--- config.mk ---
export PLATFORM = ihp-sg13g2
export DESIGN_NAME = trap_ctrl_flat
export DESIGN_NICKNAME = d
export VERILOG_FILES = /design/src/rtl/trap_ctrl_if.sv /design/src/rtl/trap_ctrl.sv /design/src/flat_wrapper.sv
export SDC_FILE = /design/constraint.sdc
export NUM_CORES = 1
export LEC_CHECK = 0
export CELL_PAD_IN_SITES_DETAIL_PLACEMENT = 1
export CELL_PAD_IN_SITES_GLOBAL_PLACEMENT = 1
export CORE_MARGIN = 20
export CORE_UTILIZATION = 51
export DETAILED_ROUTE_END_ITERATION = 16
export DONT_BUFFER_PORTS = 1
export HOLD_SLACK_MARGIN = 0.02
export MAX_ROUTING_LAYER = Metal4
export PLACE_DENSITY_LB_ADDON = 0.1
export SLEW_MARGIN = 20
export SYNTH_ARGS = -nofsm -noshare
export SYNTH_HDL_FRONTEND = slang
export SYNTH_SLANG_ARGS = --single-unit
--- constraint.sdc ---
create_clock -name clk -period 1.4 [get_ports clk]
set_input_delay 0.07 -clock clk [delete_from_list [all_inputs] [get_ports clk]]
set_output_delay 0.07 -clock clk [all_outputs]
set_load 0.005 [all_outputs]
--- src/rtl/trap_ctrl_if.sv ---
// Trap sequencer bus: ID/EX event inputs, CSR read-back, CSR commit pulses,
// pipeline flush/stall and the fetch redirect handshake.
interface trap_ctrl_if #(
    parameter int CNT_W = 16
);
    logic             stall_i;
    logic             ecall_i;
    logic             illegal_i;
    logic             mret_i;
    logic [31:0]      pc_idex_i;
    logic [31:0]      csr_mtvec_i;
    logic [31:0]      csr_mepc_i;
    logic             fetch_ready_i;
    logic             sys_call_en_o;
    logic             excep_en_o;
    logic             mret_en_o;
    logic             flush_o;
    logic             stall_o;
    logic             redirect_valid_o;
    logic [31:0]      redirect_pc_o;
    logic [CNT_W-1:0] trap_cnt_o;

    // master: pipeline/CSR/fetch side driving the sequencer
    modport master (
        output stall_i, ecall_i, illegal_i, mret_i, pc_idex_i,
               csr_mtvec_i, csr_mepc_i, fetch_ready_i,
        input  sys_call_en_o, excep_en_o, mret_en_o, flush_o, stall_o,
               redirect_valid_o, redirect_pc_o, trap_cnt_o
    );

    modport slave (
        input  stall_i, ecall_i, illegal_i, mret_i, pc_idex_i,
               csr_mtvec_i, csr_mepc_i, fetch_ready_i,
        output sys_call_en_o, excep_en_o, mret_en_o, flush_o, stall_o,
               redirect_valid_o, redirect_pc_o, trap_cnt_o
    );
endinterface

--- src/rtl/trap_ctrl.sv ---
// Trap sequencer: ID/EX event -> CSR commit pulse -> fetch redirect -> pipeline drain.
// Optional trap counter on trap_cnt_o is built only when ORV_TRAP_COUNT_EN is defined.
module trap_ctrl #(
    parameter int FLUSH_CYCLES = 2,
    parameter int CNT_W        = 16
) (
    input  logic        clk,
    input  logic        rst,
    trap_ctrl_if.slave  bus
);
    localparam int DW = $clog2(FLUSH_CYCLES + 1);

    typedef enum logic [1:0] {IDLE, COMMIT, REDIRECT, DRAIN} state_t;
    typedef enum logic [1:0] {K_NONE, K_EXC, K_ECALL, K_MRET} kind_t;

    state_t      state;
    kind_t       kind;
    kind_t       ev_kind;
    logic        ev;
    logic [DW-1:0] drain_cnt;
    logic [31:0] target;
    logic [31:0] pc_q;
    logic        pc_held;
    logic        sys_call_en;
    logic        excep_en;
    logic        mret_en;
    logic        flush;
    logic        stall;
    logic        rd_valid;
    logic        unused_bits;

    always_comb begin
        ev      = ~bus.stall_i & (bus.illegal_i | bus.ecall_i | bus.mret_i);
        ev_kind = bus.illegal_i ? K_EXC : (bus.ecall_i ? K_ECALL : K_MRET);
        target  = (kind == K_MRET) ? {bus.csr_mepc_i[31:1], 1'b0}
                                   : {bus.csr_mtvec_i[31:2], 2'b00};
    end

    always_ff @(posedge clk) begin
        if (rst) begin
            state       <= IDLE;
            kind        <= K_NONE;
            drain_cnt   <= '0;
            pc_q        <= '0;
            pc_held     <= 1'b0;
            sys_call_en <= 1'b0;
            excep_en    <= 1'b0;
            mret_en     <= 1'b0;
            flush       <= 1'b0;
            stall       <= 1'b0;
            rd_valid    <= 1'b0;
        end else begin
            case (state)
                IDLE: begin
                    if (ev) begin
                        state       <= COMMIT;
                        kind        <= ev_kind;
                        excep_en    <= (ev_kind == K_EXC);
                        sys_call_en <= (ev_kind == K_ECALL);
                        mret_en     <= (ev_kind == K_MRET);
                        flush       <= 1'b1;
                        stall       <= 1'b1;
                    end
                end
                COMMIT: begin
                    state       <= REDIRECT;
                    excep_en    <= 1'b0;
                    sys_call_en <= 1'b0;
                    mret_en     <= 1'b0;
                    rd_valid    <= 1'b1;
                end
                REDIRECT: begin
                    // CSR read-back already reflects the commit; freeze it for a stalled fetch.
                    if (!pc_held) begin
                        pc_q    <= target;
                        pc_held <= 1'b1;
                    end
                    if (bus.fetch_ready_i) begin
                        state     <= DRAIN;
                        rd_valid  <= 1'b0;
                        stall     <= 1'b0;
                        pc_held   <= 1'b0;
                        drain_cnt <= DW'(FLUSH_CYCLES);
                    end
                end
                DRAIN: begin
                    if (drain_cnt <= DW'(1)) begin
                        state     <= IDLE;
                        kind      <= K_NONE;
                        flush     <= 1'b0;
                        drain_cnt <= '0;
                    end else begin
                        drain_cnt <= drain_cnt - DW'(1);
                    end
                end
                default: state <= IDLE;
            endcase
        end
    end

    assign bus.sys_call_en_o    = sys_call_en;
    assign bus.excep_en_o       = excep_en;
    assign bus.mret_en_o        = mret_en;
    assign bus.flush_o          = flush;
    assign bus.stall_o          = stall;
    assign bus.redirect_valid_o = rd_valid;
    assign bus.redirect_pc_o    = rd_valid ? (pc_held ? pc_q : target) : 32'h0;

`ifdef ORV_TRAP_COUNT_EN
    logic [CNT_W-1:0] trap_cnt;

    always_ff @(posedge clk) begin
        if (rst)
            trap_cnt <= '0;
        else if (state == COMMIT)
            trap_cnt <= trap_cnt + CNT_W'(1);
    end

    assign bus.trap_cnt_o = trap_cnt;
`else
    assign bus.trap_cnt_o = {CNT_W{1'b0}};
`endif

    // mepc capture of pc_idex_i happens in the CSR file; the low target bits are forced
    assign unused_bits = ^{bus.pc_idex_i, bus.csr_mtvec_i[1:0], bus.csr_mepc_i[0]};
endmodule

--- src/flat_wrapper.sv ---
// flat-port wrapper written by rule: the top's interface ports become plain ports
module trap_ctrl_flat 
#(
    parameter int FLUSH_CYCLES = 2,
    parameter int CNT_W        = 16
)
  (clk, rst, bus_stall_i, bus_ecall_i, bus_illegal_i, bus_mret_i, bus_pc_idex_i, bus_csr_mtvec_i, bus_csr_mepc_i, bus_fetch_ready_i, bus_sys_call_en_o, bus_excep_en_o, bus_mret_en_o, bus_flush_o, bus_stall_o, bus_redirect_valid_o, bus_redirect_pc_o, bus_trap_cnt_o);
  trap_ctrl_if #(.CNT_W(CNT_W)) bus_i ();
  input  logic clk;
  input  logic rst;
  input wire logic [$bits(bus_i.stall_i)-1:0] bus_stall_i;
  input wire logic [$bits(bus_i.ecall_i)-1:0] bus_ecall_i;
  input wire logic [$bits(bus_i.illegal_i)-1:0] bus_illegal_i;
  input wire logic [$bits(bus_i.mret_i)-1:0] bus_mret_i;
  input wire logic [$bits(bus_i.pc_idex_i)-1:0] bus_pc_idex_i;
  input wire logic [$bits(bus_i.csr_mtvec_i)-1:0] bus_csr_mtvec_i;
  input wire logic [$bits(bus_i.csr_mepc_i)-1:0] bus_csr_mepc_i;
  input wire logic [$bits(bus_i.fetch_ready_i)-1:0] bus_fetch_ready_i;
  output wire logic [$bits(bus_i.sys_call_en_o)-1:0] bus_sys_call_en_o;
  output wire logic [$bits(bus_i.excep_en_o)-1:0] bus_excep_en_o;
  output wire logic [$bits(bus_i.mret_en_o)-1:0] bus_mret_en_o;
  output wire logic [$bits(bus_i.flush_o)-1:0] bus_flush_o;
  output wire logic [$bits(bus_i.stall_o)-1:0] bus_stall_o;
  output wire logic [$bits(bus_i.redirect_valid_o)-1:0] bus_redirect_valid_o;
  output wire logic [$bits(bus_i.redirect_pc_o)-1:0] bus_redirect_pc_o;
  output wire logic [$bits(bus_i.trap_cnt_o)-1:0] bus_trap_cnt_o;
  assign bus_i.stall_i = bus_stall_i;
  assign bus_i.ecall_i = bus_ecall_i;
  assign bus_i.illegal_i = bus_illegal_i;
  assign bus_i.mret_i = bus_mret_i;
  assign bus_i.pc_idex_i = bus_pc_idex_i;
  assign bus_i.csr_mtvec_i = bus_csr_mtvec_i;
  assign bus_i.csr_mepc_i = bus_csr_mepc_i;
  assign bus_i.fetch_ready_i = bus_fetch_ready_i;
  assign bus_sys_call_en_o = bus_i.sys_call_en_o;
  assign bus_excep_en_o = bus_i.excep_en_o;
  assign bus_mret_en_o = bus_i.mret_en_o;
  assign bus_flush_o = bus_i.flush_o;
  assign bus_stall_o = bus_i.stall_o;
  assign bus_redirect_valid_o = bus_i.redirect_valid_o;
  assign bus_redirect_pc_o = bus_i.redirect_pc_o;
  assign bus_trap_cnt_o = bus_i.trap_cnt_o;
  trap_ctrl #(.FLUSH_CYCLES(FLUSH_CYCLES), .CNT_W(CNT_W)) u_core (.clk(clk), .rst(rst), .bus(bus_i));
endmodule
# Word-level counts from Yosys, hierarchy flattened

Index checks and enable logic that the tools add are counted.

Bits in registers: 45
Output and inout port bits: 54

Magnitude comparators: 1
Add/subtract/negate cells: 1
Bitwise gates (word level): 4
Muxes and demuxes: 27
Reductions and logical operators: 12
Eq/ne operators: 10

Operator list:

| operator                                                        | count |
|---|---|
| 2-to-1 mux 32 bit                                               | 3 |
| 2-to-1 mux 2 bit                                                | 7 |
| one-hot mux 1 bit (2 select lines)                              | 6 |
| equality test 2 bit (second input constant)                     | 5 |
| nonzero test 2 bit                                              | 5 |
| AND reduction 3 bit                                             | 3 |
| 2-to-1 mux 1 bit                                                | 8 |
| one-hot mux 2 bit (2 select lines)                              | 2 |
| one-hot mux 2 bit (4 select lines)                              | 1 |
| AND reduction 2 bit                                             | 3 |
| equality test 2 x 1 -> 1 bit (second input constant)            | 2 |
| != test 2 x 1 -> 1 bit (second input constant)                  | 2 |
| less-or-equal comparator 2 x 1 -> 1 bit (second input constant) | 1 |
| logical NOT 2 bit                                               | 1 |
| != test 2 bit (second input constant)                           | 1 |
| OR 1 bit                                                        | 2 |
| subtractor 2 x 1 -> 2 bit (second input constant)               | 1 |
| AND 1 bit                                                       | 1 |
| inverter 1 bit                                                  | 1 |

# Depth between registers and ports, before layout

Gate-level depths: netlist of the first run.

Depth after elaboration: 5
Depth in mapped cells: 7

# Worst setup path before layout of the first run

No wires, ideal clock.

Kind: reg-to-reg
Start point: reg u_core.state[0]
End point: reg u_core.pc_q[17]
Library setup time: 119 ps
Setup slack: 551 ps
Stages on the path, launching flop included: 8
Data arrival time: 730 ps
Buffers on the path: 3
Cell sequence: dfrbpq_1 buf_8 nand2b_2 or2_1 buf_4 buf_8 nor2_1 nor2_1

Cells in the longest elaborated chain, start to end: 1

Ends and longest elaborated chain:

| what                   | RTL line        | source |
|---|---|---|
| start, declared        | trap_ctrl.sv:16 | `state_t state;` |
| start signal, assigned | trap_ctrl.sv:41 | `state <= IDLE;` |
| start signal, assigned | trap_ctrl.sv:56 | `state <= COMMIT;` |
| start signal, assigned | trap_ctrl.sv:66 | `state <= REDIRECT;` |
| equality test 2 bit    | trap_ctrl.sv:53 | `case (state)` |
| end signal, assigned   | trap_ctrl.sv:75 | `pc_q <= target;` |
| end, declared          | trap_ctrl.sv:22 | `logic [31:0] pc_q;` |

Every way passes these cells.
A chain may end at the register's enable or synchronous reset.

# Worst setup path in the final report of the first run

Start point: reg u_core.kind[1]
End point: out bus_redirect_pc_o[31]

Cells in the longest elaborated chain, start to end: 4

Ends and longest elaborated chain:

| what                   | RTL line           | source |
|---|---|---|
| start, declared        | trap_ctrl.sv:17    | `kind_t kind;` |
| start signal, assigned | trap_ctrl.sv:57    | `kind <= ev_kind;` |
| equality test 2 bit    | trap_ctrl.sv:35    | `target = (kind == K_MRET) ? {bus.csr_mepc_i[31:1], 1'b0}` |
| 2-to-1 mux 32 bit      | trap_ctrl.sv:35    |  |
| 2-to-1 mux 32 bit      | n/a                |  |
| 2-to-1 mux 32 bit      | trap_ctrl.sv:107   | `assign bus.redirect_pc_o = rd_valid ? (pc_held ? pc_q : target) : 32'h0;` |
| end, declared          | flat_wrapper.sv:25 | `output wire logic [$bits(bus_i.redirect_pc_o)-1:0] bus_redirect_pc_o;` |

Every way passes these cells.

==> results of run 1 <==
==> power by group through the flow <==
| stage | logic, mW | clock network (mW) | registers (mW) |
|---|---|---|---|
| 2_1_floorplan | 0.327 | 0 | 1.92 |
| 3_3_place_gp | 0.348 | 0 | 1.94 |
| 3_5_place_dp | 0.361 | 0 | 1.94 |
| 4_1_cts | 0.382 | 0.549 | 1.92 |
| 5_1_grt | 0.431 | 0.593 | 1.92 |
| 6_report | 0.384 | 0.528 | 1.92 |
==> kinds of logic (layout without fill, tap and decap cells) <==
group           count (synthesis)  after routing  synth area share, %
buf+inv                        47             61                9.443
other cells                     2             61               0.2717
mux                            60             60                20.38
compound gates                 51             51                8.798
flops                          45             45                41.27
simple gates                  127            127                19.84
==> worst max-delay path, cell delays in order, from the launching register on <==
cell and delay, ns:
dfrbpq_1 0.22, nand2_2 0.19, buf_2 0.18, mux2_1 0.18, mux2_1 0.12, and2_1 0.10
==> what timing repair did <==
item                       CTS  global route
setup endpoints to repair    0             9
resized for setup            0             3
hold endpoints to repair    12             0
hold buffers                10             0
==> state kept, by name, indices dropped and copies added, names as in the netlist <==
name,cells
u_core.state,2
u_core.kind,2
u_core.bus.mret_en_o,1
u_core.drain_cnt,2
u_core.bus.sys_call_en_o,1
u_core.bus.redirect_valid_o,1
u_core.pc_held,1
u_core.pc_q,32
u_core.bus.stall_o,1
u_core.bus.flush_o,1
u_core.bus.excep_en_o,1
==> per-stage QoR <==
step	power [mW]	cell area (µm²)	worst slack [ns]	instances
2_1_floorplan	2.251	5770	0.5513	391
3_3_place_gp	2.284	5563	0.3307	383
4_1_cts	2.847	5873	0.03983	405
5_1_grt	2.946	5884	0.01309	405
3_5_place_dp	2.301	5563	0.2928	383
6_report	2.828	5884	0.1040	405
==> layer usage <==
metal / routed length, µm / global-route usage (%)
Metal2: 6470 / 20.75
Metal3: 5002 / 11.77
Metal4: 89 / 0
Metal5: 0 / -
==> synthesized netlist by cell type <==
library cell and instances:
buf_2 4, dfrbpq_1 45, nand2_2 1, nand3b_1 2, tiehi 1, nor2_1 65
a21oi_1 10, nor3_1 5, or2_1 4, and3_1 3, buf_1 24, nand3_1 1
a21o_1 2, mux2_1 60, inv_1 8, nand2_1 7, nor2_2 1, and2_1 30
tielo 1, nand4_1 4, buf_4 1, or3_1 1, nand2b_2 1, nor2b_1 2
o21ai_1 39, buf_8 10
==> cell type report <==
| class | instances | area (µm²) |
|---|---|---|
| flip-flops and latches | 45 | 2205 |
| fillers | 692 | 4117 |
| clock inverters | 3 | 16.33 |
| clock buffers | 9 | 130.6 |
| inverters | 8 | 43.55 |
| multi-input cells | 238 | 2625 |
| tie cells | 61 | 442.7 |
| repair buffers | 41 | 420.9 |
==> worst min-delay path by stage <==
| stage | from | endpoint | depth (start not counted) |
|---|---|---|---|
| floorplan | bus_illegal_i | u_core.bus.excep_en_o$_SDFFE_PP0P_ | 2 |
| global placement | rst | u_core.drain_cnt[1]$_SDFFE_PP0P_ | 1 |
| detailed placement | rst | u_core.state[0]$_SDFFE_PP0P_ | 1 |
| CTS | bus_stall_i | u_core.bus.excep_en_o$_SDFFE_PP0P_ | 3 |
| global route | bus_stall_i | u_core.kind[0]$_SDFFE_PP0P_ | 3 |
| finish | bus_stall_i | u_core.kind[0]$_SDFFE_PP0P_ | 3 |
==> impl_metrics.tcl, run 1 <==
set metrics [dict create \
    worst_pin_slew_ns 0.2067 \
    peakVddDrop_mv 4.637 \
    postLayoutCoreUtil_pct 58.84 \
    ys_ff_latch 45 \
    pin_count 157 \
    slew_headroom_pct 91.76 \
    status "complete, no violations" \
    hold_ws_ns 0.02126 \
    share_comb_of_total_power_pct 13.6 \
    worst-r2r-cell-count 5 \
    first_global_vias 2555 \
    cts_root_buffer "buf_4" \
    first_iter_violations 100 \
    grt_pass1_wl_um 17510 \
    rrSetupSlack_ns 0.16 \
    std_cell_rows 26 \
    final_antenna_net_count 0 \
    synthCells 332 \
    n_tap_cell 0 \
    critPathLaunch "u_core.kind[1]$_SDFFE_PP0P_" \
    detail_route.wl_per_cell_um 28.55 \
    clock_power_share_pct 18.7 \
    drt_wl_total_um 11560 \
    worstPathArrival_ns 1.23 \
    diodes 0 \
    worst_setup_path_start_kind "flip-flop" \
    insertion_delay_ns 0.23 \
    synth_area_leader_cell "dfrbpq_1" \
    path_class "flip-flop to output pin" \
    initial_core_util_pct 53.41 \
    cts_max_level 3 \
    timing.rr.end "u_core.bus.sys_call_en_o$_SDFFE_PP0P_" \
    setup_viol 0 \
    dr.pass1.iters 4 \
    slew_viol_final 0 \
    endpoint "bus_redirect_pc_o[31]" \
    syn_to_final_growth_pct 10.16 \
    power_switching_mw 0.5362 \
    grt_max_degree 9 \
    p_leak_nw 241.8 \
    max_cap_viol_count 0 \
    cts_buffers 9 \
    fp.dieW_um 142.3 \
    place.gp.congestion 0.6766 \
    cts_tree "done" \
    crit_fanout 8 \
    die_area_um2 20260 \
    postCtsSetupBuffers 0 \
    cts_num_sinks 45 \
    hold_class "input port to flip-flop" \
    seqPwrFrac_pct 67.7 \
    tns_ns 0 \
    fin_nets 507 \
    syn_avg_cell_area_um2 16.09 \
    synthTopCellsByArea "dfrbpq_1 41%, mux2_1 20%, nor2_1 8.8%" \
    worstReg2RegStart "u_core.state[1]$_SDFFE_PP0P_" \
    yosysSeqAreaShare_pct 41.27 \
    yosys_warnings 1 \
    swShare_pct 18.96 \
    hpwl_um 9341 \
    final_common_cell "nor2_1" \
    hold_violations 0 \
    final_cell_mix "65 x nor2_1, 60 x mux2_1, 45 x dfrbpq_1, 45 x tiehi, 39 x o21ai_1" \
    cts.clk_slew.worst_paths_ns 0.04 \
    via_per_inst 5.575 \
    synth.distinct_cells 26 \
    synth_top_area_share_pct 41.27 \
    drive_above_1_share_pct 4.938 \
    powerDensity_nw_per_um2 480.7 \
    antenna_found_initial 0 \
    skew_ns 0.005671 \
    layout_min_cycle_time_ns 1.296 \
    power.internal_mw 2.292 \
    critPathCaptureType "output pin" \
    grt_usage_pct 10.93 \
    die_h_um 142.3 \
    portBuffers 0 \
    netlist_area_um2 5342 \
    drv_fanout 0 \
    core_um2 10000 \
    max_freq_mhz 771.6 \
    drc 0 \
    rsz0062_at_grt "no" \
    min_period_over_period_pct 92.57 \
    worstPathRequired_ns 1.33 \
    vias 2258 \
    ctsLongestPathBuffers 2 \
    grt_overflow 0 \
]
Note: power is estimated with default switching activity, not from simulation.
==> run 2, diff against run 1 <==
Settings changed: PLACE_DENSITY_LB_ADDON 0.1 to 0.15, RECOVER_POWER set to 25.
==> impl_metrics.tcl, run 2 (synthesis results as in run 1) <==
set metrics [dict create \
    grt_pass1_wl_um 16660 \
    final_antenna_net_count 0 \
    cts_root_buffer "buf_4" \
    drt_wl_total_um 11090 \
    grt_overflow 0 \
    worstPathRequired_ns 1.33 \
    crit_fanout 8 \
    antenna_found_initial 0 \
    via_per_inst 5.423 \
    syn_to_final_growth_pct 9.103 \
    cts_num_sinks 45 \
    p_leak_nw 246.8 \
    setup_viol 0 \
    dp_cells 384 \
    drv_fanout 0 \
    path_class "flip-flop to output pin" \
    slew_viol_final 0 \
    fin_nets 506 \
    max_freq_mhz 776.0 \
    rsz0062_at_grt "yes" \
    fp.dieW_um 142.3 \
    ctsLongestPathBuffers 2 \
    cts_buffers 9 \
    diodes 0 \
    peakVddDrop_mv 2.639 \
    cts_tree "done" \
    hpwl_um 9017 \
    swShare_pct 18.89 \
    die_area_um2 20260 \
    final_cell_mix "65 x nor2_1, 60 x mux2_1, 45 x dfrbpq_1, 45 x tiehi, 39 x o21ai_1" \
    place.gp.congestion 0.6698 \
    regMostFlops "u_core.pc_q" \
    worst_pin_slew_ns 0.3049 \
    insertion_delay_ns 0.22 \
    dr.pass1.iters 4 \
    seqPwrFrac_pct 68.1 \
    first_iter_violations 55 \
    drive_above_1_share_pct 3.713 \
    min_period_over_period_pct 92.04 \
    cts.clk_slew.worst_paths_ns 0.05 \
    worst_setup_path_start_kind "flip-flop" \
    die_h_um 142.3 \
    powerDensity_nw_per_um2 483.3 \
    max_cap_viol_count 0 \
    hold_ws_ns 0.04496 \
    status "complete, no violations" \
    hold_violations 0 \
    final_cells 404 \
    layout_min_cycle_time_ns 1.289 \
    share_comb_of_total_power_pct 13.1 \
    clock_power_share_pct 18.9 \
    cts_max_level 3 \
    first_global_vias 2444 \
    core_um2 10000 \
    grt_max_degree 11 \
    power.internal_mw 2.284 \
    skew_ns 0.004904 \
    n_tap_cell 0 \
    grt_usage_pct 10.34 \
    detail_route.wl_per_cell_um 27.44 \
    vias 2191 \
    hold_class "input port to flip-flop" \
    critPathCaptureType "output pin" \
    drc 0 \
    initial_core_util_pct 53.41 \
    largest_reg_flops 32 \
    pin_count 157 \
    final_common_cell "nor2_1" \
    portBuffers 0 \
    std_cell_rows 26 \
    worstPathArrival_ns 1.22 \
    slew_headroom_pct 87.84 \
    power_switching_mw 0.5320 \
    fillers 699 \
]
-- run 2: cell count changes in the layout (fill, tap and decap cells not counted) --
cell	before	now
buf_1	24	29
nor3_1	4	5
buf_4	10	12
nand2b_1	0	1
buf_8	1	0
nor3_2	1	0
buf_2	5	1
nand2b_2	1	0
dlygate4sd3_1	10	7
-- run 2: routing by layer --
layer / global-route usage, % / vias to the layer above / routed length, µm
Metal1: - / 1212 / -
Metal2: 19.65 / 967 / 6178
Metal3: 11.11 / 12 / 4866
Metal4: 0 / 0 / 39
Metal5: - / - / 0
-- run 2: area by class of cell --
type                            count  area [µm²]  share of cell area, %
Sequential cell                    45        2205                  37.83
Clock inverter                      3       16.33                 0.2802
Tie cell                           61       442.7                  7.597
Inverter                            8       43.55                 0.7472
Multi-Input combinational cell    238        2613                  44.83
Clock buffer                        9       130.6                  2.242
Timing Repair Buffer               40       377.4                  6.476
-- run 2: critical path, cell delays in order (launching register included) --
cell      delay, ns
dfrbpq_1       0.20
nand2_2        0.06
buf_2          0.16
buf_4          0.16
mux2_1         0.19
mux2_1         0.13
and2_1         0.09
-- run 2: worst paths after layout --
path	from	to	slack, ns	depth (start not counted)
max	u_core.kind[1]$_SDFFE_PP0P_	bus_redirect_pc_o[27]	0.11	6
min	rst	u_core.pc_q[6]$_SDFFE_PP0P_	0.04	3
max reg2reg	u_core.state[1]$_SDFFE_PP0P_	u_core.pc_q[25]$_SDFFE_PP0P_	0.25	5
min reg2reg	u_core.pc_q[0]$_SDFFE_PP0P_	u_core.pc_q[0]$_SDFFE_PP0P_	0.29	1
-- run 2: repair_timing --
action	in CTS	in global routing
setup buffers	0	0
endpoints found under the setup margin	0	13
resized for setup	0	3
hold buffers	7	0
endpoints found under the hold margin	12	0
-- run 2: stage by stage --
stage	instance area, µm²	power [mW]	TNS, ns	util, %	setup slack [ns]
after floorplan	5770	2.251	0	-	0.5513
after global placement	5548	2.279	0	55.48	0.3136
after detailed placement	5548	2.290	0	55.48	0.2865
after CTS	5810	2.841	0	58.09	0.02459
after global routing	5828	2.934	-0.003761	58.27	-0.003761
final	5828	2.817	0	58.27	0.1114
-- run 2: power by group through the flow --
stage	clock (mW)	combinational (mW)	sequential, mW
floorplan	0	0.327	1.92
global placement	0	0.340	1.94
detailed placement	0	0.349	1.94
CTS	0.556	0.367	1.92
global route	0.595	0.416	1.92
finish	0.532	0.368	1.92
==> run 3, diff against run 2 <==
Settings changed: RECOVER_POWER 25 to not set.
==> impl_metrics.tcl, run 3 (synthesis results as in run 1) <==
set metrics [dict create \
    ctsLongestPathBuffers 2 \
    detail_route.wl_per_cell_um 27.38 \
    setup_viol 0 \
    tns_ns 0 \
    cts_num_sinks 45 \
    portBuffers 0 \
    grt_max_degree 11 \
    grt_pass1_wl_um 16660 \
    initial_core_util_pct 53.41 \
    fin_nets 506 \
    fp.dieW_um 142.3 \
    syn_to_final_growth_pct 9.205 \
    ff_latch_area_um2 2205 \
    final_antenna_net_count 0 \
    multi_input_area_um2 2618 \
    skew_ns 0.004768 \
    powerDensity_nw_per_um2 483.2 \
    slew_viol_final 0 \
    worstPathArrival_ns 1.22 \
    first_global_vias 2444 \
    fillers 698 \
    hpwl_um 9017 \
    postCtsSetupBuffers 0 \
    slew_headroom_pct 87.85 \
    worst_pin_slew_ns 0.3048 \
    std_cell_rows 26 \
    worstPathRequired_ns 1.33 \
    drv_fanout 0 \
    rsz0062_at_grt "yes" \
    cts_max_level 3 \
    largest_reg_flops 32 \
    max_freq_mhz 777.9 \
    max_cap_viol_count 0 \
    grt_usage_pct 10.34 \
    path_class "flip-flop to output pin" \
    critPathCaptureType "output pin" \
    grt_overflow 0 \
    worst_setup_path_start_kind "flip-flop" \
    hold_depth 3 \
    diodes 0 \
    insertion_delay_ns 0.22 \
    dp_cells 384 \
    die_area_um2 20260 \
    antenna_found_initial 0 \
    crit_fanout 8 \
    dr.pass1.iters 4 \
    worst-r2r-cell-count 5 \
    n_tap_cell 0 \
    final_common_cell "nor2_1" \
    hold_ws_ns 0.04483 \
    first_iter_violations 49 \
    final_cells 404 \
    cts.clk_slew.worst_paths_ns 0.05 \
    drive_above_1_share_pct 3.960 \
    layout_min_cycle_time_ns 1.285 \
    pin_count 157 \
    status "complete, no violations" \
    hold_violations 0 \
    cts_buffers 9 \
    cts_tree "done" \
    final_cell_mix "65 x nor2_1, 60 x mux2_1, 45 x dfrbpq_1, 45 x tiehi, 39 x o21ai_1" \
    cts_root_buffer "buf_4" \
    vias 2189 \
    peakVddDrop_mv 2.641 \
    die_h_um 142.3 \
    regMostFlops "u_core.pc_q" \
    place.gp.congestion 0.6698 \
    drc 0 \
    drt_wl_total_um 11060 \
    min_period_over_period_pct 91.82 \
    core_um2 10000 \
    via_per_inst 5.418 \
    hold_class "input port to flip-flop" \
    p_leak_nw 246.5 \
]
## run 3: cell count changes in the layout (fill, tap and decap cells not counted)
cell,before,now
nand2b_1,1,0
nand2b_2,0,1
## run 3: worst max-delay path, cell delays in order, from the launching register on
cell      delay [ns]
dfrbpq_1        0.20
nand2_2         0.06
buf_2           0.16
buf_4           0.16
mux2_1          0.19
mux2_1          0.13
and2_1          0.09
## run 3: power breakdown
group | switching [mW] | internal (mW)
logic | 0.199 | 0.170
clock network | 0.289 | 0.243
registers | 0.0447 | 1.87
total | 0.533 | 2.29
## run 3: path summary, 6_finish.rpt
kind / to / slack, ns / from
max: bus_redirect_pc_o[27] / 0.11 / u_core.kind[1]$_SDFFE_PP0P_
min: u_core.pc_q[6]$_SDFFE_PP0P_ / 0.04 / rst
max reg2reg: u_core.pc_q[25]$_SDFFE_PP0P_ / 0.32 / u_core.state[1]$_SDFFE_PP0P_
min reg2reg: u_core.pc_q[0]$_SDFFE_PP0P_ / 0.29 / u_core.pc_q[0]$_SDFFE_PP0P_
## run 3: per-layer routing
| metal | track usage [%] | routed length (µm) |
|---|---|---|
| Metal5 | - | 0 |
| Metal4 | 0 | 18 |
| Metal3 | 11.11 | 4844 |
| Metal2 | 19.65 | 6197 |
## run 3: final cells by class
type	instances	area share [%]
inverter	8	0.7465
tie	61	7.589
sequential	45	37.79
clock inverter	3	0.2799
timing repair buffer	40	6.470
clock buffer	9	2.240
multi-input combinational	238	44.88
## run 3: timing repair
item                                   CTS  global route
hold buffers                             7             0
endpoints found under the hold margin   12             0
setup endpoints to repair                0            13
gates resized for setup                  0             3
## run 3: metrics by stage
step | setup slack, ns | util (%) | cell area (µm²) | power [mW]
final | 0.1145 | 58.33 | 5833 | 2.818
after global routing | -0.003761 | 58.33 | 5833 | 2.935
after CTS | 0.02459 | 58.09 | 5810 | 2.841
after detailed placement | 0.2865 | 55.48 | 5548 | 2.290
after global placement | 0.3136 | 55.48 | 5548 | 2.279
after floorplan | 0.5513 | - | 5770 | 2.251
